[src/rtl/sram_fifo_fwft.sv]
// First-word-fall-through FIFO on a 1R1W registered-read array.
// A 2-entry prefetch buffer hides the read latency so streams pass at 1 word/clk.
module sram_fifo_fwft #(
    parameter int DATA_WIDTH = 8,
    parameter int ADDR_WIDTH = 4,
    parameter int DEPTH      = 1 << ADDR_WIDTH,
    parameter int AF_LEVEL   = DEPTH - 2,
    parameter int AE_LEVEL   = 2
) (
    input  logic                  clk,
    input  logic                  rst,
    input  logic                  in_valid,
    output logic                  in_ready,
    input  logic [DATA_WIDTH-1:0] in_data,
    output logic                  out_valid,
    input  logic                  out_ready,
    output logic [DATA_WIDTH-1:0] out_data,
    output logic [ADDR_WIDTH:0]   count,
    output logic                  almost_full,
    output logic                  almost_empty
);

    localparam int CW = ADDR_WIDTH + 1;
    localparam logic [CW-1:0] DEPTH_L = CW'(DEPTH);
    localparam logic [CW-1:0] AF_L    = CW'(AF_LEVEL);
    localparam logic [CW-1:0] AE_L    = CW'(AE_LEVEL);

    logic [DATA_WIDTH-1:0] mem [0:(1<<ADDR_WIDTH)-1];

    logic [ADDR_WIDTH-1:0] wr_ptr_r;
    logic [ADDR_WIDTH-1:0] rd_ptr_r;
    logic [CW-1:0]         mem_cnt_r;
    logic                  rd_busy_r;
    logic [DATA_WIDTH-1:0] rd_data_r;
    logic [1:0]            pf_cnt_r;
    logic [DATA_WIDTH-1:0] pf_sec_r;

    logic                  push_s;
    logic                  pop_s;
    logic                  issue_s;
    logic [1:0]            pf_base_s;
    logic [1:0]            pf_cnt_nxt_s;
    logic [DATA_WIDTH-1:0] head_nxt_s;
    logic [DATA_WIDTH-1:0] sec_nxt_s;
    logic [CW-1:0]         count_nxt_s;
    logic [CW-1:0]         mem_cnt_nxt_s;

    assign push_s = in_valid & in_ready;
    assign pop_s  = out_valid & out_ready;

    // A pop in this cycle frees a prefetch slot, so it may fund a new read now.
    assign issue_s = (mem_cnt_r != {CW{1'b0}}) &&
                     (({1'b0, pf_cnt_r} + {2'b00, rd_busy_r}) < (3'd2 + {2'b00, pop_s}));

    // Next prefetch contents: drop head on pop, then append the landing read word.
    always_comb begin
        pf_base_s    = pf_cnt_r - {1'b0, pop_s};
        pf_cnt_nxt_s = pf_base_s + {1'b0, rd_busy_r};
        head_nxt_s   = out_data;
        sec_nxt_s    = pf_sec_r;
        if (pop_s) begin
            head_nxt_s = pf_sec_r;
        end else begin
            head_nxt_s = out_data;
        end
        if (rd_busy_r) begin
            if (pf_base_s == 2'd0) begin
                head_nxt_s = rd_data_r;
            end else begin
                sec_nxt_s = rd_data_r;
            end
        end else begin
            sec_nxt_s = pf_sec_r;
        end
    end

    // Occupancy bookkeeping for the whole FIFO and for unread array words.
    always_comb begin
        count_nxt_s = count;
        case ({push_s, pop_s})
            2'b10:   count_nxt_s = count + {{(CW-1){1'b0}}, 1'b1};
            2'b01:   count_nxt_s = count - {{(CW-1){1'b0}}, 1'b1};
            default: count_nxt_s = count;
        endcase
        mem_cnt_nxt_s = mem_cnt_r;
        case ({push_s, issue_s})
            2'b10:   mem_cnt_nxt_s = mem_cnt_r + {{(CW-1){1'b0}}, 1'b1};
            2'b01:   mem_cnt_nxt_s = mem_cnt_r - {{(CW-1){1'b0}}, 1'b1};
            default: mem_cnt_nxt_s = mem_cnt_r;
        endcase
    end

    // Array write port and registered read port; contents survive reset.
    always_ff @(posedge clk) begin
        if (push_s) begin
            mem[wr_ptr_r] <= in_data;
        end
        if (issue_s) begin
            rd_data_r <= mem[rd_ptr_r];
        end
    end

    // Control state, prefetch buffer and registered status outputs.
    always_ff @(posedge clk or posedge rst) begin
        if (rst) begin
            wr_ptr_r     <= {ADDR_WIDTH{1'b0}};
            rd_ptr_r     <= {ADDR_WIDTH{1'b0}};
            mem_cnt_r    <= {CW{1'b0}};
            rd_busy_r    <= 1'b0;
            pf_cnt_r     <= 2'd0;
            pf_sec_r     <= {DATA_WIDTH{1'b0}};
            out_data     <= {DATA_WIDTH{1'b0}};
            out_valid    <= 1'b0;
            count        <= {CW{1'b0}};
            in_ready     <= 1'b1;
            almost_full  <= 1'b0;
            almost_empty <= 1'b1;
        end else begin
            if (push_s) begin
                wr_ptr_r <= wr_ptr_r + {{(ADDR_WIDTH-1){1'b0}}, 1'b1};
            end
            if (issue_s) begin
                rd_ptr_r <= rd_ptr_r + {{(ADDR_WIDTH-1){1'b0}}, 1'b1};
            end
            mem_cnt_r    <= mem_cnt_nxt_s;
            rd_busy_r    <= issue_s;
            pf_cnt_r     <= pf_cnt_nxt_s;
            pf_sec_r     <= sec_nxt_s;
            out_data     <= head_nxt_s;
            out_valid    <= (pf_cnt_nxt_s != 2'd0);
            count        <= count_nxt_s;
            in_ready     <= (count_nxt_s < DEPTH_L);
            almost_full  <= (count_nxt_s >= AF_L);
            almost_empty <= (count_nxt_s <= AE_L);
        end
    end

endmodule

[config.mk]
export PLATFORM = asap7
export DESIGN_NAME = sram_fifo_fwft
export DESIGN_NICKNAME = d
export VERILOG_FILES = /design/src/rtl/sram_fifo_fwft.sv
export SDC_FILE = /design/constraint.sdc
export NUM_CORES = 1
export LEC_CHECK = 0
export ABC_CLOCK_PERIOD_IN_PS = 270
export BUFFER_PORTS_ARGS = -buffer_cell BUFx4_ASAP7_75t_R
export CORE_MARGIN = 2
export CORE_UTILIZATION = 56
export CORNER = BC
export CTS_CLUSTER_DIAMETER = 50
export CTS_CLUSTER_SIZE = 40
export DETAILED_ROUTE_END_ITERATION = 10
export HOLD_SLACK_MARGIN = 15.0
export PLACE_DENSITY = 0.78
export SLEW_MARGIN = 0
export SYNTH_ARGS = -nofsm -noshare
export SYNTH_HDL_FRONTEND = slang
export SYNTH_SLANG_ARGS = --single-unit
[constraint.sdc]
# times in ps, capacitances in fF
create_clock -name clk -period 270 [get_ports clk]
set_clock_uncertainty 15 [all_clocks]
set_input_delay 13.5 -clock clk [delete_from_list [all_inputs] [get_ports clk]]
set_output_delay 13.5 -clock clk [all_outputs]
set_load 10 [all_outputs]
==> results.md, run 1 <==
- Root cell of the clock tree: BUFx4
- Syn_area_per_cell: 0.133 sq um
- Net Sw Power: ~2100 uW
- Setup violations, final: 0
- Cell variety after synth: 40
- Placed cell count: ~1100
- Detailed placement HPWL: between 1000 and 1500 microns
- Warnings from Yosys: 1
- CP required: around 310 ps
- FF-to-FF setup slack: 3 ps
- P per Cell Area: between 40000 and 50000 mW/mm^2
- Hold WC Path Type: input pin to async pin
- Register area: 55.2 sq um
- Top_reg_cell synth: DFFHQNx1
- GRT Util Overall: 0.0760
- Largest family of logic cells by synthesized area: compound AO/OA/AOI/OAI gates
- Via count: about 8000
- Min cycle time layout: ~270 ps
- Launch point of the worst path: out_valid
- DRC errors left: 0
- Crit Path Class: flop to flop
- Simple-Gate Fraction of Synth Area: 0.201
- Crit Path Max Fanout: 4
- Pre-CTS WS: roughly 3.3 ps
- GR Overflow Total: 0
- Comb pwr share: 0.467
- Final period util: 0.988
- Worst-path clk slew: 14 ps
- Routed WL: approximately 2200 microns
- Post-synth ARST share: 0.232
- Via density: a little under 7
- Multi-input logic area: ~58 sq um
- RD Place Congestion: between 0.5 and 0.6
- TritonCTS Buffers: 17
- Least-Margin Pin Slew: 102 ps
- Largest area contributor in the netlist: DFFHQNx1
- Die Span X: roughly 19 microns
- Leak pwr: around 0.085 uW
- R2R Path End: almost_full
- Antenna-violating nets left: 0
- Internal Power: about 4000 uW
- Worst-Skew Late Latency: around 66 ps
- Row Count: between 50 and 60
- Starting DRT DRC Count: ~190
- Outcome: finished clean
- Switching share of power: 0.350
- Floorplan core area: around 220 sq um
- Clk sink count: around 180
- IO Port Bufs: 28
- Synth Instances: between 900 and 1000
- Yosys reg bits: approximately 180
- Final hold violation count: 0
- Max-Cap Viols: 0
- DR WL/cell: about 1.9 microns
- Post-synthesis adder-cell area fraction: 0.00491
- Clk pwr share: 0.170
- Largest net degree at the start of global routing: 67
- Number of global-route vias before repair: just over 7000
- Post-synth top area share: 0.318
- Initial Util: 0.576
- Startpoint of the worst register-to-register path: out_valid
- Count of final max-slew check failures: 0
- Area growth syn-to-layout: 12.4%
- DP Area: 129 sq um
- Critical Path Start Type: flop
- DR pass1 iterations: 4
- Unrepaired setup endpoints after global routing: true
- Max VDD drop: ~15000 uV
- # fillers: 1064
- Worst Setup End Kind: flop
- CP Data Arrival Time: just over 300 ps
- H-tree level count: 4
- Diode count: 0
- R2r worst-path depth: 10
- Final Util: 0.647
- Final instance area: 140 sq um
- PnR worst setup slack: 3.22 ps
- Fin nets: 1057
- CTS tree: built
- Fin cells: around 1200
- Maximum clock insertion buffer count: 2
- Part of the power in registers: 0.363
- Fmax: 3750 MHz
- Die area: between 300 and 400 sq um
- Relative slew slack: 0.681
- Sequential fraction of the synthesis area: 0.443
- Post-synthesis compound-gate area fraction: 0.238
- First-pass GRT wire length: between 3000 and 4000 microns
- Synth top area cells: DFFHQNx1 32%, DFFASRHQNx1 12%, AO21x1 8.1%, NAND2x1 6.9%, OA21x2 6.4%
- Io pins: 29
- Die height: around 19 microns
- XOR/XNOR Fraction of Synth Area: 0.0209
- Cell area after synthesis: 125 sq um
- Share of layout cells above drive strength 1: 0.361
==> metal layers <==
layer,up-vias,wire [microns],GRT usage
M1,3226,-,-
M2,4374,896,0.181
M3,414,1120,0.155
M4,26,199,0.0192
M5,2,32,0.0137
M6,0,0,0
M7,-,0,0
==> cell usage in the layout, fill, tap and decap left out, types with 41 or more instances in the layout <==
cell / synthesis / layout
OA21x2: 78 / 78
DFFASRHQNx1: 41 / 41
AO21x1: 115 / 115
BUFx2: 27 / 55
NOR2x1: 70 / 70
NAND2x1: 99 / 99
AND2x2: 57 / 57
INVx1: 111 / 112
TIEHIx1: 1 / 41
DFFHQNx1: 136 / 136
OA211x2: 67 / 67
==> worst max-delay path, stage by stage (launching register included) <==
cell,delay [ps]
DFFASRHQNx1,50
INVx4,8
OA211x2,31
FAx1,21
INVx1,17
FAx1,24
AND3x1,20
AO22x2,16
XNOR2x2,21
AND3x1,17
OR2x2,13
==> worst max-delay path by stage <==
stage	depth (start not counted)	slack, ps	end
after floorplan	11	-19	almost_full
after global placement	10	8	almost_full
after detailed placement	10	3	almost_full
after CTS	10	2	almost_full
after global routing	10	-5	almost_full
final	10	3	almost_full
==> power groups by stage <==
stage / clock, uW / combinational (uW) / sequential (uW)
after floorplan: 0 / 2510 / 2180
after global placement: 0 / 2710 / 2200
after detailed placement: 0 / 2730 / 2210
after CTS: 1020 / 2780 / 2180
after global routing: 1050 / 2910 / 2200
final: 1020 / 2800 / 2170
==> Yosys cell counts, types with 2 or more instances <==
cell,number
OA21x2,78
OR4x1,10
INVx1,111
AOI21x1,9
AND3x1,10
XNOR2x2,8
INVx4,2
AND2x4,7
AO21x1,115
BUFx3,16
OR3x1,4
AND4x1,2
XOR2x2,5
NOR2x1,70
BUFx2,27
AOI211x1,8
NAND2x2,4
BUFx12f,3
BUFx6f,11
AND2x2,57
OR2x2,3
DFFHQNx1,136
NAND2x1,99
BUFx4f,6
AND5x1,2
OR5x1,4
DFFASRHQNx1,41
AO22x1,2
XNOR2x1,3
AO21x2,3
OA211x2,67
FAx1,3
==> final cells by class <==
cell class,count,share of cell area
inverter,113,0.0359
tap,108,0.0225
clock buffer,21,0.0365
tie,41,0.0128
sequential,177,0.394
clock inverter,11,0.0161
timing repair buffer,112,0.0688
multi-input combinational,580,0.413
==> cells by family after synthesis <==
logic type | Yosys count
other | 1
flip-flops | 177
adder cells (fa/ha/maj) | 3
XOR/XNOR | 16
AO/OA/AOI/OAI | 287
buffers and inverters | 176
AND/OR/NAND/NOR | 274
==> metrics by stage <==
step           total power (uW)  TNS [ps]  hold slack [ps]
4_1_cts                    5980         0             15.3
5_1_grt                    6160     -6.35             16.6
3_5_place_dp               4940         0             25.0
3_3_place_gp               4910         0             24.9
6_report                   5990         0             19.5
2_1_floorplan              4690     -22.3             2.08
==> what timing repair did <==
action,in CTS,in global routing
endpoints found under the hold margin,178,1
hold buffers,54,1
gates resized for setup,0,1
setup buffers,0,1
setup endpoints to repair,0,1
==> registers in the layout (all words and copies together), names as in the netlist <==
name,cells
almost_full,1
rd_busy_r,1
pf_cnt_r,2
out_valid,1
mem,128
rd_data_r,8
pf_sec_r,8
mem_cnt_r,5
almost_empty,1
rd_ptr_r,4
out_data,8
wr_ptr_r,4
in_ready,1
count,5
No activity file was read; power rests on OpenSTA's default activity.
==> run 2: changes to the inputs <==
CORE_ASPECT_RATIO = 0.6   (was not set)
REMOVE_ABC_BUFFERS = 1   (was not set)
==> run 2 against run 1 <==
Against the previous run:
- the flow now finishes with violations (setup timing)
- hold slack lost 1.5 ps
- first-iteration DRC count shrank 3.2%
- largest power group unchanged
- die area grew 1.1%
- global-route usage grew 0.22 points
- total power shrank 1.4%
- register-to-register slack lost 5 ps
- sequential power is essentially flat
- wire length grew 3.7%
- maximum frequency shrank 2.0%
- largest cell class unchanged
- combinational power is essentially flat
==> results.md, run 2 (synthesis gave the netlist of run 1 again) <==
- Failing checks: setup timing
- Max FFs per register: approximately 130
- Crit Path Class: flop to flop
- CTS tree: built
- DR WL/cell: about 2.1 microns
- DRC errors left: 0
- Largest net degree at the start of global routing: 67
- Number of global-route vias before repair: just over 7000
- Launch point of the worst path: out_valid
- TritonCTS Buffers: 17
- Min-delay src: in_valid
- Max-Cap Viols: 0
- Final instance area: 138 sq um
- Initial Util: 0.573
- DP Area: 128 sq um
- Io pins: 29
- Max VDD drop: 11100 uV
- Detailed placement HPWL: around 1500 microns
- Final hold violation count: 0
- Most flops, register: mem
- IO Port Bufs: 28
- First-pass GRT wire length: about 3700 microns
- Unrepaired setup endpoints after global routing: true
- Area growth syn-to-layout: 10.3%
- Root cell of the clock tree: BUFx4
- Fmax: approximately 3700 MHz
- Relative slew slack: 0.589
- PnR worst setup slack: -2.23 ps
- # fillers: ~1100
- GRT Util Overall: 0.0782
- Worst-Skew Late Latency: around 64 ps
- DR pass1 iterations: 3
- Final period util: 1.01
- Maximum clock insertion buffer count: 2
- Clk sink count: approximately 180
- Setup violations, final: 1
- Most common cell after layout, fill and taps aside: DFFHQNx1
- P per Cell Area: 42900 mW/mm^2
- Row Count: 42
- GR Overflow Total: 0
- Routed WL: roughly 2300 microns
- Fin cells: between 1000 and 1500
- Worst Hold Depth: 6
- R2r worst-path depth: 10
- RD Place Congestion: 0.570
- Postcts setup bufs: 0
- Count of final max-slew check failures: 0
- Startpoint of the worst register-to-register path: out_valid
- Via count: ~8300
- Starting DRT DRC Count: about 180
- Critical Path Start Type: flop
- Fin nets: ~1100
- Worst Setup End Kind: flop
- Share of layout cells above drive strength 1: 0.361
- Hold WC Path Type: input pin to flop
- Crit Path Max Fanout: 3
- Floorplan core area: between 200 and 250 sq um
- Min cycle time layout: between 200 and 300 ps
- Least-Margin Pin Slew: 132 ps
- Commonest cells after routing, fill and taps aside: 136 x DFFHQNx1, 114 x AO21x1, 111 x INVx1
- Leak pwr: about 0.084 uW
- Die area: 362 sq um
- Antenna-violating nets left: 0
- Total Neg Setup Slack: -2.23 ps
- Pre-CTS WS: approximately 3.9 ps
- Die height: roughly 16 microns
- Diode count: 0
- H-tree level count: 4
- Outcome: complete, but fails checks
- Placed cell count: between 1000 and 1500
- CP Data Arrival Time: between 300 and 400 ps
- Worst-path clk slew: 13 ps
- Die Span X: 23.3 microns
- Via density: 7.28
- CP required: approximately 300 ps
-- run 2: area by class of cell --
type | count | area [sq um] | area share
clock buffer | 27 | 5.19 | 0.0377
clock inverter | 5 | 0.423 | 0.00307
inverter | 113 | 5.03 | 0.0366
multi-input combinational | 580 | 57.9 | 0.421
sequential | 177 | 55.2 | 0.401
tap | 84 | 2.45 | 0.0178
tie | 41 | 1.79 | 0.0130
timing repair buffer | 109 | 9.51 | 0.0691
-- run 2: what timing repair did --
action                     4_1_cts  5_1_grt
gates resized for setup          0        2
gates cloned                     0        0
setup endpoints to repair        1        3
hold endpoints to repair       197        0
hold buffers                    54        0
pin swaps                        0        2
-- run 2: power by group --
group          internal [uW]  switching, uW
Combinational           1470           1330
Sequential              1830            348
Clock                    538            376
Total                   3850           2050
-- run 2: metal layers --
metal | share of wire | up-vias | routed length (microns) | GRT usage
M1 | - | 3221 | - | -
M2 | 0.43 | 4571 | 1000 | 0.206
M3 | 0.44 | 427 | 1030 | 0.139
M4 | 0.11 | 50 | 261 | 0.0237
M5 | 0.015 | 0 | 34 | 0.0148
M6 | 0 | 0 | 0 | 0
M7 | 0 | - | 0 | 0
-- run 2: final timing paths --
check / to / slack [ps]
setup / recovery: almost_full / -2
hold / removal: wr_ptr_r[0] / 18
setup reg to reg: almost_full / -2
hold reg to reg: mem_cnt_r[4] / 25
max in group asynchronous: almost_empty / 183
min in group asynchronous: rd_busy_r / 22
-- run 2: worst max-delay path, cell delays in order (launching register included) --
cell and delay (ps):
DFFASRHQNx1 50, INVx4 7, OA211x2 31, FAx1 21, INVx1 16, FAx1 23, AND3x1 20, AO22x1 17
XNOR2x2 25, AND3x1 18, OR2x2 13
-- run 2: through the flow --
step / power [uW] / hold WS (ps) / util
after CTS: 5900 / 15.2 / 0.632
after global placement: 4930 / 23.1 / 0.588
after floorplan: 4550 / 2.08 / -
after detailed placement: 4950 / 23.7 / 0.588
after global routing: 6080 / 16.3 / 0.633
final: 5900 / 18.0 / 0.633
